This design was run with modified .lib files in place of the original ASAP7 PDK's. Gate delays, capacitances and power were changed (see the excerpt below), so these are not the results of the original ASAP7. The PDK's .lef, .gds and wire RC files are unchanged.

### src/rtl/friet_permutation_protected_iter.sv
// Iterative Friet-PC permutation core: ROUNDS_PER_CYCLE chained rounds per clock, valid/ready on both sides.
// Define FRIET_PERM_ABORT_EN to add the abort port and its clearing logic.
module friet_permutation_protected_iter #(
    parameter int unsigned NUM_ROUNDS       = 24,
    parameter int unsigned ROUNDS_PER_CYCLE = 1
) (
    input  logic         clk,
    input  logic         arstn,
    input  logic [511:0] din,
    input  logic         din_valid,
    output logic         din_ready,
    output logic [511:0] dout,
    output logic         dout_valid,
    input  logic         dout_ready
`ifdef FRIET_PERM_ABORT_EN
    ,
    input  logic         abort
`endif
);

    localparam logic [4:0] RoundStep = 5'(ROUNDS_PER_CYCLE);
    localparam logic [4:0] LastIdx   = 5'(NUM_ROUNDS - ROUNDS_PER_CYCLE);

    if (NUM_ROUNDS < 1 || NUM_ROUNDS > 24 || ROUNDS_PER_CYCLE < 1 ||
        (NUM_ROUNDS % ROUNDS_PER_CYCLE) != 0) begin : g_bad_cfg
        $error("friet_permutation_protected_iter: illegal NUM_ROUNDS/ROUNDS_PER_CYCLE");
    end

    typedef enum logic [1:0] {StIdle, StRun, StDone} fsm_e;

    fsm_e         fsm_q, fsm_d;
    logic [511:0] st_q, st_d;
    logic [4:0]   round_q, round_d;
    logic [511:0] rounds_out;

    // {rc_c, rc_d} per round index
    function automatic logic [9:0] rc_rom(input logic [4:0] idx);
        logic [9:0] rc;
        case (idx)
            5'd0:    rc = {5'h0F, 5'h19};
            5'd1:    rc = {5'h1E, 5'h02};
            5'd2:    rc = {5'h0D, 5'h14};
            5'd3:    rc = {5'h1A, 5'h08};
            5'd4:    rc = {5'h05, 5'h11};
            5'd5:    rc = {5'h1B, 5'h03};
            5'd6:    rc = {5'h06, 5'h17};
            5'd7:    rc = {5'h1C, 5'h0F};
            5'd8:    rc = {5'h09, 5'h1E};
            5'd9:    rc = {5'h12, 5'h0D};
            5'd10:   rc = {5'h04, 5'h1A};
            5'd11:   rc = {5'h18, 5'h05};
            5'd12:   rc = {5'h01, 5'h1B};
            5'd13:   rc = {5'h13, 5'h06};
            5'd14:   rc = {5'h07, 5'h1C};
            5'd15:   rc = {5'h1F, 5'h09};
            5'd16:   rc = {5'h0E, 5'h12};
            5'd17:   rc = {5'h1D, 5'h04};
            5'd18:   rc = {5'h0A, 5'h18};
            5'd19:   rc = {5'h15, 5'h01};
            5'd20:   rc = {5'h0B, 5'h13};
            5'd21:   rc = {5'h16, 5'h07};
            5'd22:   rc = {5'h0C, 5'h1F};
            5'd23:   rc = {5'h19, 5'h0E};
            default: rc = '0;
        endcase
        return rc;
    endfunction

    function automatic logic [127:0] rotl(input logic [127:0] x, input int unsigned n);
        return (x << n) | (x >> (128 - n));
    endfunction

    // rc[4] selects nibble positions 16..28 instead of 0..12
    function automatic logic [127:0] inject(input logic [127:0] x, input logic [4:0] rc);
        logic [15:0] nib;
        nib = {3'b0, rc[3], 3'b0, rc[2], 3'b0, rc[1], 3'b0, rc[0]};
        return x ^ {96'b0, rc[4] ? nib : 16'b0, rc[4] ? 16'b0 : nib};
    endfunction

    function automatic logic [511:0] friet_round(input logic [511:0] s, input logic [9:0] rc);
        logic [127:0] a, b, c, d, f1, f2, s1, s2, n;
        a  = s[511:384];
        b  = s[383:256];
        c  = inject(s[255:128], rc[9:5]);
        d  = inject(s[127:0], rc[4:0]);
        f1 = rotl(a, 1) ^ c;
        f2 = rotl(a, 1) ^ b;
        s1 = rotl(f1, 80) ^ a;
        s2 = rotl(f1, 80) ^ f2;
        n  = rotl(s1, 67) & rotl(s2, 36);
        return {n ^ d, s2, s1, n ^ f1};
    endfunction

    for (genvar k = 0; k < ROUNDS_PER_CYCLE; k++) begin : g_round
        logic [511:0] in_s, out_s;
        if (k == 0) begin : g_first
            assign in_s = st_q;
        end else begin : g_next
            assign in_s = g_round[k-1].out_s;
        end
        assign out_s = friet_round(in_s, rc_rom(round_q + 5'(k)));
    end
    assign rounds_out = g_round[ROUNDS_PER_CYCLE-1].out_s;

    always_ff @(posedge clk or negedge arstn) begin
        if (!arstn) begin
            fsm_q   <= StIdle;
            st_q    <= '0;
            round_q <= '0;
        end else begin
            fsm_q   <= fsm_d;
            st_q    <= st_d;
            round_q <= round_d;
        end
    end

    always_comb begin
        fsm_d   = fsm_q;
        st_d    = st_q;
        round_d = round_q;
        unique case (fsm_q)
            StIdle: begin
                if (din_valid) begin
                    fsm_d   = StRun;
                    st_d    = din;
                    round_d = '0;
                end
            end
            StRun: begin
                st_d = rounds_out;
                if (round_q == LastIdx) begin
                    fsm_d   = StDone;
                    round_d = '0;
                end else begin
                    round_d = round_q + RoundStep;
                end
            end
            StDone: begin
                if (dout_ready) begin
                    fsm_d = StIdle;
                    st_d  = '0;
                end
            end
            default: begin
                fsm_d   = StIdle;
                st_d    = '0;
                round_d = '0;
            end
        endcase
`ifdef FRIET_PERM_ABORT_EN
        // Abort wins over any load or result transfer in the same cycle
        if (abort) begin
            fsm_d   = StIdle;
            st_d    = '0;
            round_d = '0;
        end
`endif
    end

    always_comb begin
        din_ready  = (fsm_q == StIdle);
        dout_valid = (fsm_q == StDone);
        dout       = (fsm_q == StDone) ? st_q : '0;
    end

endmodule

### config.mk
export PLATFORM = asap7
export DESIGN_NAME = friet_permutation_protected_iter
export DESIGN_NICKNAME = d
export VERILOG_FILES = /design/src/rtl/friet_permutation_protected_iter.sv
export SDC_FILE = /design/constraint.sdc
export NUM_CORES = 2
export LEC_CHECK = 0
export BC_NLDM_LIB_FILES = /design/modified/asap7sc7p5t_AO_RVT_FF_nldm_211120.lib /design/modified/asap7sc7p5t_INVBUF_RVT_FF_nldm_220122.lib /design/modified/asap7sc7p5t_OA_RVT_FF_nldm_211120.lib /design/modified/asap7sc7p5t_SIMPLE_RVT_FF_nldm_211120.lib /design/modified/asap7sc7p5t_SEQ_RVT_FF_nldm_220123.lib
export BUFFER_PORTS_ARGS = -buffer_cell BUFx2_ASAP7_75t_R
export CAP_MARGIN = 20
export CORE_MARGIN = 2
export CORE_UTILIZATION = 30
export CORNER = BC
export DETAILED_ROUTE_END_ITERATION = 16
export PLACE_DENSITY = 0.62
export SYNTH_ARGS = -nofsm -noshare
export SYNTH_HDL_FRONTEND = slang
export SYNTH_SLANG_ARGS = --single-unit
### constraint.sdc
# times in ps, capacitances in fF
create_clock -name clk -period 406 [get_ports clk]
set_input_delay 0 -clock clk [delete_from_list [all_inputs] [get_ports clk]]
set_output_delay 0 -clock clk [all_outputs]
set_load 1 [all_outputs]
### asap7_excerpts/config.mk
# Some lines of asap7/config.mk
# The design's config.mk overrides what is set with ?=.
export DONT_USE_CELLS          = *x1p*_ASAP7* *xp*_ASAP7*
export DONT_USE_CELLS          += SDF* ICG*
export MIN_ROUTING_LAYER       ?= M2
export MIN_CLK_ROUTING_LAYER   ?= M4
export MAX_ROUTING_LAYER       ?= M7
### asap7_excerpts/tech.lef
# Some lines of asap7/lef/asap7_tech_1x_201209.lef
LAYER M2
  TYPE ROUTING ;
  DIRECTION HORIZONTAL ;
  WIDTH 0.018 ;
  PITCH 0.045 0.036 ;
END M2
LAYER M3
  TYPE ROUTING ;
  DIRECTION VERTICAL ;
  PITCH 0.036 ;
  WIDTH 0.018 ;
END M3
LAYER M4
  TYPE ROUTING ;
  DIRECTION HORIZONTAL ;
  PITCH 0.048 ;
  WIDTH 0.024 ;
END M4
LAYER M5
  TYPE ROUTING ;
  DIRECTION VERTICAL ;
  PITCH 0.048 ;
  WIDTH 0.024 ;
END M5
LAYER M6
  TYPE ROUTING ;
  DIRECTION HORIZONTAL ;
  PITCH 0.064 ;
  WIDTH 0.032 ;
END M6
LAYER M7
  TYPE ROUTING ;
  DIRECTION VERTICAL ;
  PITCH 0.064 ;
  WIDTH 0.032 ;
  TYPE ROUTING ;
  DIRECTION VERTICAL ;
END M7
# Some lines of asap7/lef/asap7sc7p5t_28_R_1x_220121a.lef
SITE asap7sc7p5t
  CLASS CORE ;
  SIZE 0.054 BY 0.270 ;
END asap7sc7p5t
### asap7_excerpts/setRC.tcl
# Some lines of asap7/setRC.tcl
# kohm/um and fF/um, for estimates until the routed wires are extracted.
set_layer_rc -layer M2 -resistance 4.62311E-02 -capacitance 1.84542E-01
set_layer_rc -layer M3 -resistance 3.63251E-02 -capacitance 1.53955E-01
set_layer_rc -layer M4 -resistance 2.03083E-02 -capacitance 1.89434E-01
set_layer_rc -layer M5 -resistance 1.93005E-02 -capacitance 1.71593E-01
set_layer_rc -layer M6 -resistance 1.18619E-02 -capacitance 1.76146E-01
set_layer_rc -layer M7 -resistance 1.25311E-02 -capacitance 1.47030E-01
set_wire_rc -signal -resistance 3.23151E-02 -capacitance 1.73323E-01
set_wire_rc -clock -resistance 5.13971E-02 -capacitance 1.44549E-01
### asap7_excerpts/modified/cells.lib
/* Modified .lib (not the original ASAP7 values) */
/* An excerpt, not the whole library; the values are the modified ones that the flow read. Cells:
   for some kinds of gate, the type with the most instances after synthesis. It also covers part of
   the worst setup path after layout. Delay tables are given for some arcs of that path, cut to the
   rows and columns near its slews and loads. The other tables are samples, cut to their first index
   points. Units and nominal conditions, the same in each file, are given once. Other cells,
   attributes and tables are omitted. */
/* /design/modified/asap7sc7p5t_AO_RVT_FF_nldm_211120.lib (modified) */
library (asap7sc7p5t_AO_RVT_FF_nldm_211120) {
  delay_model : table_lookup;
  capacitive_load_unit (1,ff);
  leakage_power_unit : "1pW";
  time_unit : "1ps";
  voltage_unit : "1V";
  nom_voltage : 0.77;
  lu_table_template (delay_template_7x7_x1) {
    variable_1 : input_net_transition;
    variable_2 : total_output_net_capacitance;
  }
  cell (AO221x1_ASAP7_75t_R) {
    area : 0.1458;
    leakage_power () {
      value : 109.464;
    }
    pin (Y) {
      direction : output;
      function : "(A1 * A2) + (B1 * B2) + (C)";
      max_capacitance : 46.08;
      timing () {
        related_pin : "A1";
        timing_sense : positive_unate;
        timing_type : combinational;
        cell_rise (delay_template_7x7_x1) {
          index_1 ("5, 10, 20");
          index_2 ("0.72, 1.44, 2.88");
          values ( \
            "31.6337, 35.6933, 42.6696", \
            "33.7606, 37.8256, 44.8226", \
            "38.5842, 42.6335, 49.6067" \
          );
        }
      }
    }
    pin (A1) {
      direction : input;
      capacitance : 0.477202;
    }
    pin (A2) {
      direction : input;
      capacitance : 0.446093;
    }
    pin (B1) {
      direction : input;
      capacitance : 0.519096;
    }
    pin (B2) {
      direction : input;
      capacitance : 0.489203;
    }
    pin (C) {
      direction : input;
      capacitance : 0.486315;
    }
  }
}
/* /design/modified/asap7sc7p5t_INVBUF_RVT_FF_nldm_220122.lib (modified) */
library (asap7sc7p5t_INVBUF_RVT_FF_nldm_211120) {
  lu_table_template (delay_template_7x7_x1) {
    variable_1 : input_net_transition;
    variable_2 : total_output_net_capacitance;
  }
  cell (BUFx2_ASAP7_75t_R) {
    area : 0.0729;
    leakage_power () {
      value : 115.682;
    }
    pin (Y) {
      direction : output;
      function : "A";
      max_capacitance : 92.16;
      timing () {
        related_pin : "A";
        timing_sense : positive_unate;
        timing_type : combinational;
        cell_fall (delay_template_7x7_x1) {
          index_1 ("20, 40, 80");
          index_2 ("1.44, 2.88");
          values ( \
            "35.4093, 39.7398", \
            "44.6805, 49.2634", \
            "57.5915, 62.5324" \
          );
        }
      }
    }
    pin (A) {
      direction : input;
      capacitance : 0.600124;
    }
  }
  cell (BUFx6f_ASAP7_75t_R) {
    area : 0.1458;
    pin (Y) {
      direction : output;
      function : "A";
      max_capacitance : 184.32;
      timing () {
        related_pin : "A";
        timing_sense : positive_unate;
        timing_type : combinational;
        cell_fall (delay_template_7x7_x1) {
          index_1 ("10, 20, 40, 80, 160");
          index_2 ("2.88, 5.76, 11.52, 23.04");
          values ( \
            "26.0619, 29.219, 34.6028, 44.0643", \
            "32.0592, 35.2652, 40.5503, 50.0066", \
            "40.6667, 44.0505, 49.5807, 59.241", \
            "52.7403, 56.4199, 62.3674, 72.3657", \
            "69.6583, 73.7541, 80.1614, 90.5839" \
          );
        }
      }
    }
    pin (A) {
      direction : input;
      capacitance : 1.38649;
    }
  }
  cell (INVx1_ASAP7_75t_R) {
    area : 0.04374;
    leakage_power () {
      value : 44.0319;
    }
    pin (Y) {
      direction : output;
      function : "!A";
      max_capacitance : 46.08;
      timing () {
        related_pin : "A";
        timing_sense : negative_unate;
        timing_type : combinational;
        cell_rise (delay_template_7x7_x1) {
          index_1 ("5, 10");
          index_2 ("0.72, 1.44, 2.88");
          values ( \
            "8.85466, 12.2215, 18.8144", \
            "11.3745, 15.0885, 21.6517" \
          );
        }
      }
    }
    pin (A) {
      direction : input;
      capacitance : 0.704227;
    }
  }
}
/* /design/modified/asap7sc7p5t_OA_RVT_FF_nldm_211120.lib (modified) */
library (asap7sc7p5t_OA_RVT_FF_nldm_211120) {
  lu_table_template (delay_template_7x7_x1) {
    variable_1 : input_net_transition;
    variable_2 : total_output_net_capacitance;
  }
  cell (OA21x2_ASAP7_75t_R) {
    area : 0.10206;
    leakage_power () {
      value : 196.532;
    }
    pin (Y) {
      direction : output;
      function : "(A1 * B) + (A2 * B)";
      max_capacitance : 92.16;
      timing () {
        related_pin : "A1";
        timing_sense : positive_unate;
        timing_type : combinational;
        cell_rise (delay_template_7x7_x1) {
          index_1 ("5, 10, 20");
          index_2 ("1.44, 2.88, 5.76");
          values ( \
            "20.9875, 24.3833, 30.1999", \
            "22.9486, 26.3452, 32.1573", \
            "26.7085, 30.0701, 35.8704" \
          );
        }
      }
    }
    pin (A1) {
      direction : input;
      capacitance : 0.636908;
    }
    pin (A2) {
      direction : input;
      capacitance : 0.667945;
    }
    pin (B) {
      direction : input;
      capacitance : 0.655411;
    }
  }
}
/* /design/modified/asap7sc7p5t_SIMPLE_RVT_FF_nldm_211120.lib (modified) */
library (asap7sc7p5t_SIMPLE_RVT_FF_nldm_250407) {
  lu_table_template (delay_template_7x7) {
    variable_1 : input_net_transition;
    variable_2 : total_output_net_capacitance;
  }
  power_lut_template (power_template_7x7) {
    variable_1 : input_transition_time;
    variable_2 : total_output_net_capacitance;
  }
  cell (AND3x1_ASAP7_75t_R) {
    area : 0.08748;
    cell_leakage_power : 97.3683;
    leakage_power () {
      value : 97.3683;
    }
    pin (Y) {
      direction : output;
      function : "(A * B * C)";
      max_capacitance : 46.08;
      timing () {
        related_pin : "B";
        timing_sense : positive_unate;
        timing_type : combinational;
        cell_fall (delay_template_7x7) {
          index_1 ("20, 40, 80");
          index_2 ("0.72, 1.44, 2.88");
          values ( \
            "28.0536, 31.7088, 38.2848", \
            "34.8268, 38.6167, 45.2873", \
            "44.0228, 48.068, 54.9441" \
          );
        }
      }
      internal_power () {
        related_pin : "C";
        rise_power (power_template_7x7) {
          index_1 ("5, 10");
          index_2 ("0.72, 1.44, 2.88");
          values ( \
            "0.351261, 0.3608, 0.372311", \
            "0.340904, 0.35034, 0.361887" \
          );
        }
      }
    }
    pin (A) {
      direction : input;
      capacitance : 0.868918;
    }
    pin (B) {
      direction : input;
      capacitance : 0.814555;
    }
    pin (C) {
      direction : input;
      capacitance : 0.858405;
    }
  }
  cell (MAJx2_ASAP7_75t_R) {
    area : 0.13122;
    cell_leakage_power : 169.45;
    leakage_power () {
      value : 169.45;
    }
    pin (Y) {
      direction : output;
      function : "(A * B) + (A * C) + (B * C)";
      max_capacitance : 92.16;
      timing () {
        related_pin : "A";
        timing_sense : positive_unate;
        timing_type : combinational;
        cell_rise (delay_template_7x7) {
          index_1 ("5, 10");
          index_2 ("1.44, 2.88, 5.76");
          values ( \
            "19.4251, 22.4305, 27.5717", \
            "21.1134, 24.1141, 29.2428" \
          );
        }
      }
    }
    pin (A) {
      direction : input;
      capacitance : 0.59408;
    }
    pin (B) {
      direction : input;
      capacitance : 1.12563;
    }
    pin (C) {
      direction : input;
      capacitance : 0.969354;
    }
  }
  cell (NAND2x1_ASAP7_75t_R) {
    area : 0.08748;
    cell_leakage_power : 142.394;
    leakage_power () {
      value : 142.394;
    }
    pin (Y) {
      direction : output;
      function : "(!A) + (!B)";
      max_capacitance : 46.08;
      timing () {
        related_pin : "A";
        timing_sense : negative_unate;
        timing_type : combinational;
        cell_rise (delay_template_7x7) {
          index_1 ("5, 10, 20");
          index_2 ("0.72, 1.44, 2.88");
          values ( \
            "13.7262, 17.2702, 24.1593", \
            "16.6273, 20.1925, 27.1284", \
            "21.7609, 26.0029, 33.2123" \
          );
        }
      }
    }
    pin (A) {
      direction : input;
      capacitance : 1.18688;
    }
    pin (B) {
      direction : input;
      capacitance : 1.1886;
    }
  }
  cell (NOR2x1_ASAP7_75t_R) {
    area : 0.08748;
    cell_leakage_power : 84.4061;
    leakage_power () {
      value : 84.4061;
    }
    pin (Y) {
      direction : output;
      function : "(!A * !B)";
      max_capacitance : 46.08;
      timing () {
        related_pin : "A";
        timing_sense : negative_unate;
        timing_type : combinational;
        cell_rise (delay_template_7x7) {
          index_1 ("5, 10");
          index_2 ("0.72, 1.44, 2.88");
          values ( \
            "7.96274, 10.1797, 14.5158", \
            "9.39302, 11.6807, 16.0385" \
          );
        }
      }
    }
    pin (A) {
      direction : input;
      capacitance : 1.07855;
    }
    pin (B) {
      direction : input;
      capacitance : 1.09315;
    }
  }
  cell (OR3x1_ASAP7_75t_R) {
    area : 0.08748;
    cell_leakage_power : 109.938;
    leakage_power () {
      value : 109.938;
    }
    pin (Y) {
      direction : output;
      function : "(A) + (B) + (C)";
      max_capacitance : 46.08;
      timing () {
        related_pin : "A";
        timing_sense : positive_unate;
        timing_type : combinational;
        cell_rise (delay_template_7x7) {
          index_1 ("5, 10");
          index_2 ("0.72, 1.44, 2.88");
          values ( \
            "16.7757, 20.271, 26.8225", \
            "19.1389, 22.6387, 29.2028" \
          );
        }
      }
    }
    pin (A) {
      direction : input;
      capacitance : 0.614473;
    }
    pin (B) {
      direction : input;
      capacitance : 0.576396;
    }
    pin (C) {
      direction : input;
      capacitance : 0.607492;
    }
  }
  cell (TIEHIx1_ASAP7_75t_R) {
    area : 0.04374;
    cell_leakage_power : 0.89944;
    leakage_power () {
      value : 0.89944;
    }
    pin (H) {
      direction : output;
      function : "1";
    }
  }
  cell (XNOR2x2_ASAP7_75t_R) {
    area : 0.16038;
    cell_leakage_power : 174.432;
    leakage_power () {
      value : 174.432;
    }
    pin (Y) {
      direction : output;
      function : "(A * B) + (!A * !B)";
      max_capacitance : 92.16;
      timing () {
        related_pin : "A";
        timing_sense : non_unate;
        timing_type : combinational;
        cell_rise (delay_template_7x7) {
          index_1 ("5, 10, 20");
          index_2 ("1.44, 2.88");
          values ( \
            "35.6647, 39.5646", \
            "37.652, 41.5612", \
            "41.1302, 45.0344" \
          );
        }
      }
      internal_power () {
        related_pin : "B";
        rise_power (power_template_7x7) {
          index_1 ("5, 10, 20");
          index_2 ("1.44, 2.88");
          values ( \
            "1.17876, 1.19736", \
            "1.1675, 1.18499", \
            "1.16067, 1.17851" \
          );
        }
      }
    }
    pin (A) {
      direction : input;
      capacitance : 1.09306;
    }
    pin (B) {
      direction : input;
      capacitance : 1.02448;
    }
  }
}
/* /design/modified/asap7sc7p5t_SEQ_RVT_FF_nldm_220123.lib (modified) */
library (asap7sc7p5t_SEQ_RVT_FF_nldm_220123) {
  lu_table_template (delay_template_7x7) {
    variable_1 : input_net_transition;
    variable_2 : total_output_net_capacitance;
  }
  power_lut_template (passive_power_template_7x1) {
    variable_1 : input_transition_time;
  }
  cell (DFFASRHQNx1_ASAP7_75t_R) {
    area : 0.37908;
    leakage_power () {
      value : 228.805;
    }
    pin (QN) {
      direction : output;
      function : "IQN";
      max_capacitance : 46.08;
      timing () {
        related_pin : "CLK";
        timing_sense : non_unate;
        timing_type : rising_edge;
        cell_fall (delay_template_7x7) {
          index_1 ("20, 40");
          index_2 ("1.44, 2.88");
          values ( \
            "70.295, 80.2256", \
            "76.8055, 86.7216" \
          );
        }
      }
    }
    pin (CLK) {
      direction : input;
      capacitance : 0.477994;
      internal_power () {
        when : "(!D * !RESETN * !SETN * !QN)";
        rise_power (passive_power_template_7x1) {
          index_1 ("5, 10");
          values ( \
            "0.284325, 0.280211" \
          );
        }
      }
    }
    pin (D) {
      direction : input;
      capacitance : 0.592258;
    }
    pin (RESETN) {
      direction : input;
      capacitance : 0.762764;
    }
    pin (SETN) {
      direction : input;
      capacitance : 1.10624;
    }
    ff (IQN,IQNN) {
      clear : "!SETN";
      clocked_on : "CLK";
      next_state : "!D";
      preset : "!RESETN";
    }
  }
}
The following results are with the modified .lib, not the original.
== Word level (Yosys, flattened, before mapping) ==
Memories as Yosys holds them, arrays and structs flattened.
Index checks and enable logic that the tools add are counted.

* Output and inout bits: 514
* Register bits after elaboration: 519
* RAM bits: 0
* Input port bits: 516
* Bits in latches: 0
* Bits in read-only memories: 320
* Word-level logic and storage cells: 44
* Memories kept: 1

{| class="wikitable"
|+ Memory list
! memory !! words !! bits a word !! read ports !! clocked after memory_dff !! write ports !! line !! text
|-
| (name not given) || 32 || 10 || 1 || 0 || 0 || 39 || <nowiki>case (idx)</nowiki>
|}

* $add $sub $neg: 1
* Equality and inequality tests: 6
* Shift-type cells: 0
* Mux-type cells: 15
* Multipliers: 0
* Divide/modulo/power cells: 0
* Reduce and logical (&&, ||, !) cells: 4
* $lt $le $gt $ge: 0
* Bitwise logic cells: 14

{| class="wikitable"
|+ Operator list
! operator !! count
|-
| 512-bit 2-to-1 mux || 3
|-
| 512-bit case mux with 3 select lines || 1
|-
| 128-bit XOR || 6
|-
| 128-bit by 29-bit XOR with 128-bit output || 2
|-
| 128-bit AND || 1
|-
| 128-bit by 1-bit OR with 128-bit output || 1
|-
| 128-bit by 36-bit OR with 128-bit output || 1
|-
| 128-bit by 67-bit OR with 128-bit output || 1
|-
| 128-bit by 80-bit OR with 128-bit output || 1
|-
| 13-bit 2-to-1 mux || 4
|-
| 5-bit case mux with 3 select lines || 1
|-
| 5-bit 2-to-1 mux || 2
|-
| 2-bit 2-to-1 mux || 3
|-
| 2-bit case mux with 3 select lines || 1
|-
| 5-bit by 1-bit adder with 5-bit output, second input constant || 1
|-
| 5-bit == test, second input constant || 1
|-
| 2-bit != test, second input constant || 2
|-
| 2-bit AND reduction || 2
|-
| 3-bit AND reduction || 1
|-
| 2-bit by 1-bit == test with 1-bit output, second input constant || 1
|-
| 2-bit == test, second input constant || 1
|-
| 2-bit zero test || 1
|-
| 2-bit by 1-bit != test with 1-bit output, second input constant || 1
|-
| 1-bit inverter || 1
|}

== Logic depth before layout (Yosys ltp) ==
An unclocked memory read counts as a cell.

* Depth after elaboration: 10
* Depth in mapped cells: 10

== Worst setup path after synthesis ==
Ideal clock, no wire load.

* Path kind: register to register
* From: register round_q[2]
* To: register st_q[423] (netlist: g_round[0].in_s[423])
* Arrival time: 406.9 ps
* Buffers on the path: 1
* Library setup time: 24.2 ps
* Data required time: 381.8 ps
* Setup slack: -25.1 ps
* Stages on the path, launching flop included: 9
* Cell sequence: DFFASRHQNx1 BUFx6f XOR2x2 AND2x4 OR5x1 NAND3x1 AND2x4 XNOR2x1 AO221x1

* Word-level cells in the longest chain between the ends: 10

{| class="wikitable"
|+ RTL lines
! element !! line !! text
|-
| from (decl) || 33 || <nowiki>logic [4:0] round_q, round_d;</nowiki>
|-
| from (signal assigned) || 113 || <nowiki>round_q <= round_d;</nowiki>
|-
| memory 32 x 10 bit || n/a ||
|-
| 13-bit 2-to-1 mux || 77 || <nowiki>return x ^ {96'b0, rc[4] ? nib : 16'b0, rc[4] ? 16'b0 : nib};</nowiki>
|-
| 128-bit by 29-bit XOR with 128-bit output || 77 ||
|-
| 128-bit XOR || 86 || <nowiki>f1 = rotl(a, 1) ^ c;</nowiki>
|-
| 128-bit by 80-bit OR with 128-bit output || 70 || <nowiki>return (x << n) | (x >> (128 - n));</nowiki>
|-
| 128-bit XOR || 88 || <nowiki>s1 = rotl(f1, 80) ^ a;</nowiki>
|-
| 128-bit by 67-bit OR with 128-bit output || 70 ||
|-
| 128-bit AND || 90 || <nowiki>n = rotl(s1, 67) & rotl(s2, 36);</nowiki>
|-
| 128-bit XOR || 91 || <nowiki>return {n ^ d, s2, s1, n ^ f1};</nowiki>
|-
| 512-bit case mux with 3 select lines || 121 || <nowiki>unique case (fsm_q)</nowiki>
|-
| to (signal assigned) || 112 || <nowiki>st_q <= st_d;</nowiki>
|-
| to (decl) || 32 || <nowiki>logic [511:0] st_q, st_d;</nowiki>
|}

No other way between the ends.
A chain may end at the register's enable or synchronous reset.

== Final worst setup path ==
* From: register fsm_q[0]
* To: output dout[54]

* Word-level cells in the longest chain between the ends: 2

{| class="wikitable"
|+ RTL lines
! element !! line !! text
|-
| from (decl) || 31 || <nowiki>fsm_e fsm_q, fsm_d;</nowiki>
|-
| from (signal assigned) || 107 || <nowiki>fsm_q <= StIdle;</nowiki>
|-
| from (signal assigned) || 111 || <nowiki>fsm_q <= fsm_d;</nowiki>
|-
| 2-bit == test || 163 || <nowiki>dout = (fsm_q == StDone) ? st_q : '0;</nowiki>
|-
| 512-bit 2-to-1 mux || 163 ||
|-
| to (decl) || 12 || <nowiki>output logic [511:0] dout,</nowiki>
|}

No other way between the ends.

== The excerpt's cells in the synthesized netlist ==
{| class="wikitable"
|+ Instances and area
! cell !! count !! total area (um2)
|-
| XNOR2x2 || 677 || 108.577
|-
| AND3x1 || 675 || 59.049
|-
| DFFASRHQNx1 || 519 || 196.743
|-
| INVx1 || 488 || 21.345
|-
| AO221x1 || 335 || 48.843
|-
| BUFx2 || 332 || 24.203
|-
| OA21x2 || 182 || 18.575
|-
| NOR2x1 || 109 || 9.535
|-
| NAND2x1 || 62 || 5.424
|-
| OR3x1 || 12 || 1.050
|-
| BUFx6f || 3 || 0.437
|-
| MAJx2 || 1 || 0.131
|-
| TIEHIx1 || 1 || 0.044
|-
| types not in the excerpt (33) || 633 || 80.103
|-
| all cells || 4029 || 574.058
|}

== Worst setup path after layout, arc by arc ==
Extracted parasitics: loads include the wires, and delays are computed at the effective capacitance, not at the whole load.

* Path kind: register to output
* Launch clock arrival: 151.1 ps

{| class="wikitable"
|+ Arcs
! cell !! timing arc !! edges !! input wire delay (ps) !! input transition (ps) !! fanout !! load capacitance (fF) !! arc delay (ps) !! output arrival (ps)
|-
| DFFASRHQNx1 || CLK->QN || rise->fall || 0.0 || 27.6 || 2 || 2.25 || 78.3 || 229.4
|-
| BUFx6f || A->Y || fall->fall || 0.1 || 37.6 || 2 || 3.65 || 40.4 || 269.9
|-
| BUFx12f || A->Y || fall->fall || 0.4 || 15.0 || 9 || 27.88 || 35.3 || 305.7
|-
| BUFx6f || A->Y || fall->fall || 13.9 || 56.1 || 10 || 17.51 || 56.2 || 375.7
|-
| BUFx12f || A->Y || fall->fall || 7.8 || 48.6 || 27 || 30.47 || 49.5 || 433.0
|-
| AND3x1 || B->Y || fall->fall || 19.2 || 72.5 || 1 || 2.55 || 51.3 || 503.5
|-
| BUFx2 || A->Y || fall->fall || 0.6 || 30.2 || 1 || 1.58 || 40.5 || 544.6
|}

* Arrival time: 544.8 ps
* Data required time: 406.0 ps
* Setup slack: -138.8 ps

The following results are with the modified .lib, not the original.
==> impl_metrics.csv <==
group,metric,value,unit
synth,ys_warn_count,1,
global_routing,grt_pass1_wl,43.1,mm
drt,drt-initial-drc-count,2298,
floorplan,die_x,47.7,um
drt,routed_wl,35.7,mm
place,io_buffers,1029,
final_layout,num-fill-cells,8823,
critical_path,r2r-end,"g_round[0].in_s[426]",
cts,cts_tree,"done",
floorplan,core_area,1900,um2
sta,drv_slew,0,
cts,cts_root_buf,"BUFx16f",
sta,hold_viol,0,
drt,vias,67600,
drt,highest_layer,"M7",
cts,cts_buffer_depth,3,
place,hpwl,28.1,mm
critical_path,cp-start-kind,"flop",
synth,syn_area,574,um2
floorplan,die_height,47.7,um
drt,drc,0,
global_routing,grt_max_degree,68,
critical_path,crit_fanout,27,
final_layout,nNetsFinal,8671,
cts,cts.clk_slew.worst_paths,28,ps
sta,fmax,1840,MHz
synth,synth.distinct_cells,46,
critical_path,crit_path_top_delay_cell,"DFFASRHQNx1",
drt,antenna_left,0,
drt,drt-m2-wl,10.7,mm
synth,synth_flop_cell,"DFFASRHQNx1",
sta,tns,-80765,ps
critical_path,r2r_cells,8,
run,drv_cap,0,
hold_path,whs_endpoint,"g_round[0].in_s[384]",
final_layout,final_common_cell,"BUFx2",
synth,yosysSeqAreaShare,34.3,%
final_layout,layout-drive-gt1-share,63.1,%
drt,routed_via_density,7.88,
sta,fin_crit_sh,134,%
sta,max_slew_margin,21.6,%
cts,clk_latency,159,ps
sta,tightest_slew,251,ps
final_layout,insertedDiodeCount,0,
synth,avgSynthCellArea,0.142,um2
hold_path,hold_path.startpoint,"din[384]",
synth,ys_ff_latch,519,
critical_path,path_cells,"BUFx6f -> BUFx12f -> BUFx6f -> BUFx12f -> AND3x1 -> BUFx2",
sta,holdWs,2.31,ps
critical_path,required,406,ps
sta,fin_skew,16.7,ps
drt,wire_per_inst,4.16,um
global_routing,groute.usage.overall,17.0,%
sta,rsz0062_at_grt,"yes",
floorplan,dieArea,2280,um2
synth,ys_async_sr_fraction,100,%
hold_path,hold_path_depth,7,
drt,dr_wl_m4,6.66,mm
run_status,violations,"negative setup slack",
sta,min_period,545,ps
synth,syn_inst,4029,
critical_path,reg2reg_from,"fsm_q[1]",
critical_path,worstPathArrival,545,ps
final_layout,area_growth,58.1,%
drt,dr_wl_m3,16.0,mm
sta,setup_ws,-139,ps
floorplan,pin_count,1030,
place,post-place-ws,-54.8,ps
floorplan,placementRows,161,
final_layout,layout_common_cells,"BUFx2, XNOR2x2, AND3x1",
hold_path,hp-class,"in -> reg",
critical_path,cp_slowest_stage_delay,78,ps
global_routing,grt_overflow,0,
sta,setup_viol,1022,
cts,cts.sinks,519,
place,gp_congestion,0.667,
global_routing,grt_pass1_vias,50100,
cts,cts_inserted_buffers,31,
drt,drtPass1Iterations,5,
critical_path,critPathCaptureType,"output pin",
run_status,status,"complete, but fails checks",
critical_path,critPathKind,"reg -> out",
cts,h-tree-depth,1,
floorplan,initial_utilization,30.2,%
critical_path,reg2reg_slack,-84,ps
==> registers in the layout (all words and copies together), names as in the netlist <==
signal,cells
g_round.in_s,512
round_q,5
fsm_q,2
==> kinds of logic (layout without fill, tap and decap cells) <==
logic type / Yosys count / after routing / synth area share, %
simple gates: 1004 / 1004 / 15.6
compound gates: 874 / 874 / 19.9
buf+inv: 847 / 4479 / 8.35
xor+xnor: 783 / 783 / 21.9
flops: 519 / 519 / 34.3
fa+ha+maj: 1 / 1 / 0.0229
other cells: 1 / 519 / 0.00762
==> repair_timing <==
item | 4_1_cts | 5_1_grt
setup endpoints to repair | 731 | 1024
hold endpoints to repair | 1038 | 469
hold buffers | 1226 | 1236
cloned | 9 | 4
pin swaps | 11 | 19
setup buffers | 19 | 4
==> cells in the mapped netlist (2+ instances only) <==
| master | count | area, um2 |
|---|---|---|
| AO32x1 | 15 | 1.75 |
| OR4x1 | 10 | 1.02 |
| AO222x2 | 72 | 12.6 |
| AND2x4 | 4 | 0.583 |
| AND4x1 | 7 | 0.714 |
| NAND3x1 | 6 | 0.962 |
| INVx1 | 488 | 21.3 |
| AOI22x1 | 3 | 0.437 |
| XOR2x2 | 95 | 15.2 |
| BUFx2 | 332 | 24.2 |
| OA31x2 | 5 | 1.09 |
| NAND2x1 | 62 | 5.42 |
| AO221x1 | 335 | 48.8 |
| OR4x2 | 2 | 0.233 |
| OR2x2 | 6 | 0.525 |
| OAI21x1 | 41 | 4.78 |
| XNOR2x1 | 10 | 1.75 |
| NOR2x1 | 109 | 9.54 |
| INVx2 | 5 | 0.292 |
| OR5x1 | 5 | 0.583 |
| OAI22x1 | 46 | 6.71 |
| AND3x1 | 675 | 59.0 |
| OR3x1 | 12 | 1.05 |
| AO21x1 | 68 | 5.95 |
| OA21x2 | 182 | 18.6 |
| BUFx3 | 18 | 1.57 |
| NOR3x1 | 2 | 0.321 |
| AOI21x1 | 39 | 4.55 |
| AND5x1 | 4 | 0.467 |
| AND2x2 | 97 | 8.49 |
| DFFASRHQNx1 | 519 | 197 |
| OA22x2 | 2 | 0.292 |
| OA211x2 | 14 | 1.63 |
| BUFx6f | 3 | 0.437 |
| AO22x1 | 49 | 6.43 |
| XNOR2x2 | 677 | 109 |
==> metrics by stage <==
| step | instance area, um2 | cells | utilization (%) |
|---|---|---|---|
| floorplan | 597 | 4547 | - |
| global placement | 700 | 6027 | 36.9 |
| detailed placement | 700 | 6027 | 36.9 |
| CTS | 815 | 7338 | 42.9 |
| global route | 907 | 8582 | 47.8 |
| finish | 907 | 8582 | 47.8 |
==> routing by layer <==
layer  global-route usage, %  up-vias
M7                         0        -
M6                         0        4
M5                      6.19       22
M4                      10.3     1311
M3                      32.0     8460
M2                      35.3    36200
M1                         -    21700
==> area by class of cell <==
cell class                 count  area [um2]  share of cell area [%]
tap                          403        11.8                    1.30
inverter                     494        21.8                    2.40
tie                          519        22.7                    2.50
clock inverter                10        1.17                   0.129
clock buffer                  47        17.0                    1.88
timing repair buffer        3928         306                    33.7
sequential                   519         197                    21.7
multi-input combinational   2662         330                    36.4
==> worst max path at each step <==
stage | from | to | slack [ps] | cells past startpoint
floorplan | round_q[2] | g_round[0].in_s[423] | -22 | 8
global placement | round_q[1] | g_round[0].in_s[0] | -44 | 8
detailed placement | round_q[2] | g_round[0].in_s[407] | -55 | 7
CTS | fsm_q[1] | dout[219] | -139 | 8
global route | fsm_q[0] | dout[54] | -145 | 6
finish | fsm_q[0] | dout[54] | -139 | 6
==> critical path: cells and delay by family, from the launching register on <==
| kind | cells | cell delay [ps] |
|---|---|---|
| buf+inv | 5 | 222 |
| flops | 1 | 78 |
| simple gates | 1 | 51 |
Power is left out: the tool's default activity adds up to more than one toggle a clock period on the data nets, which glitch-free logic cannot reach.
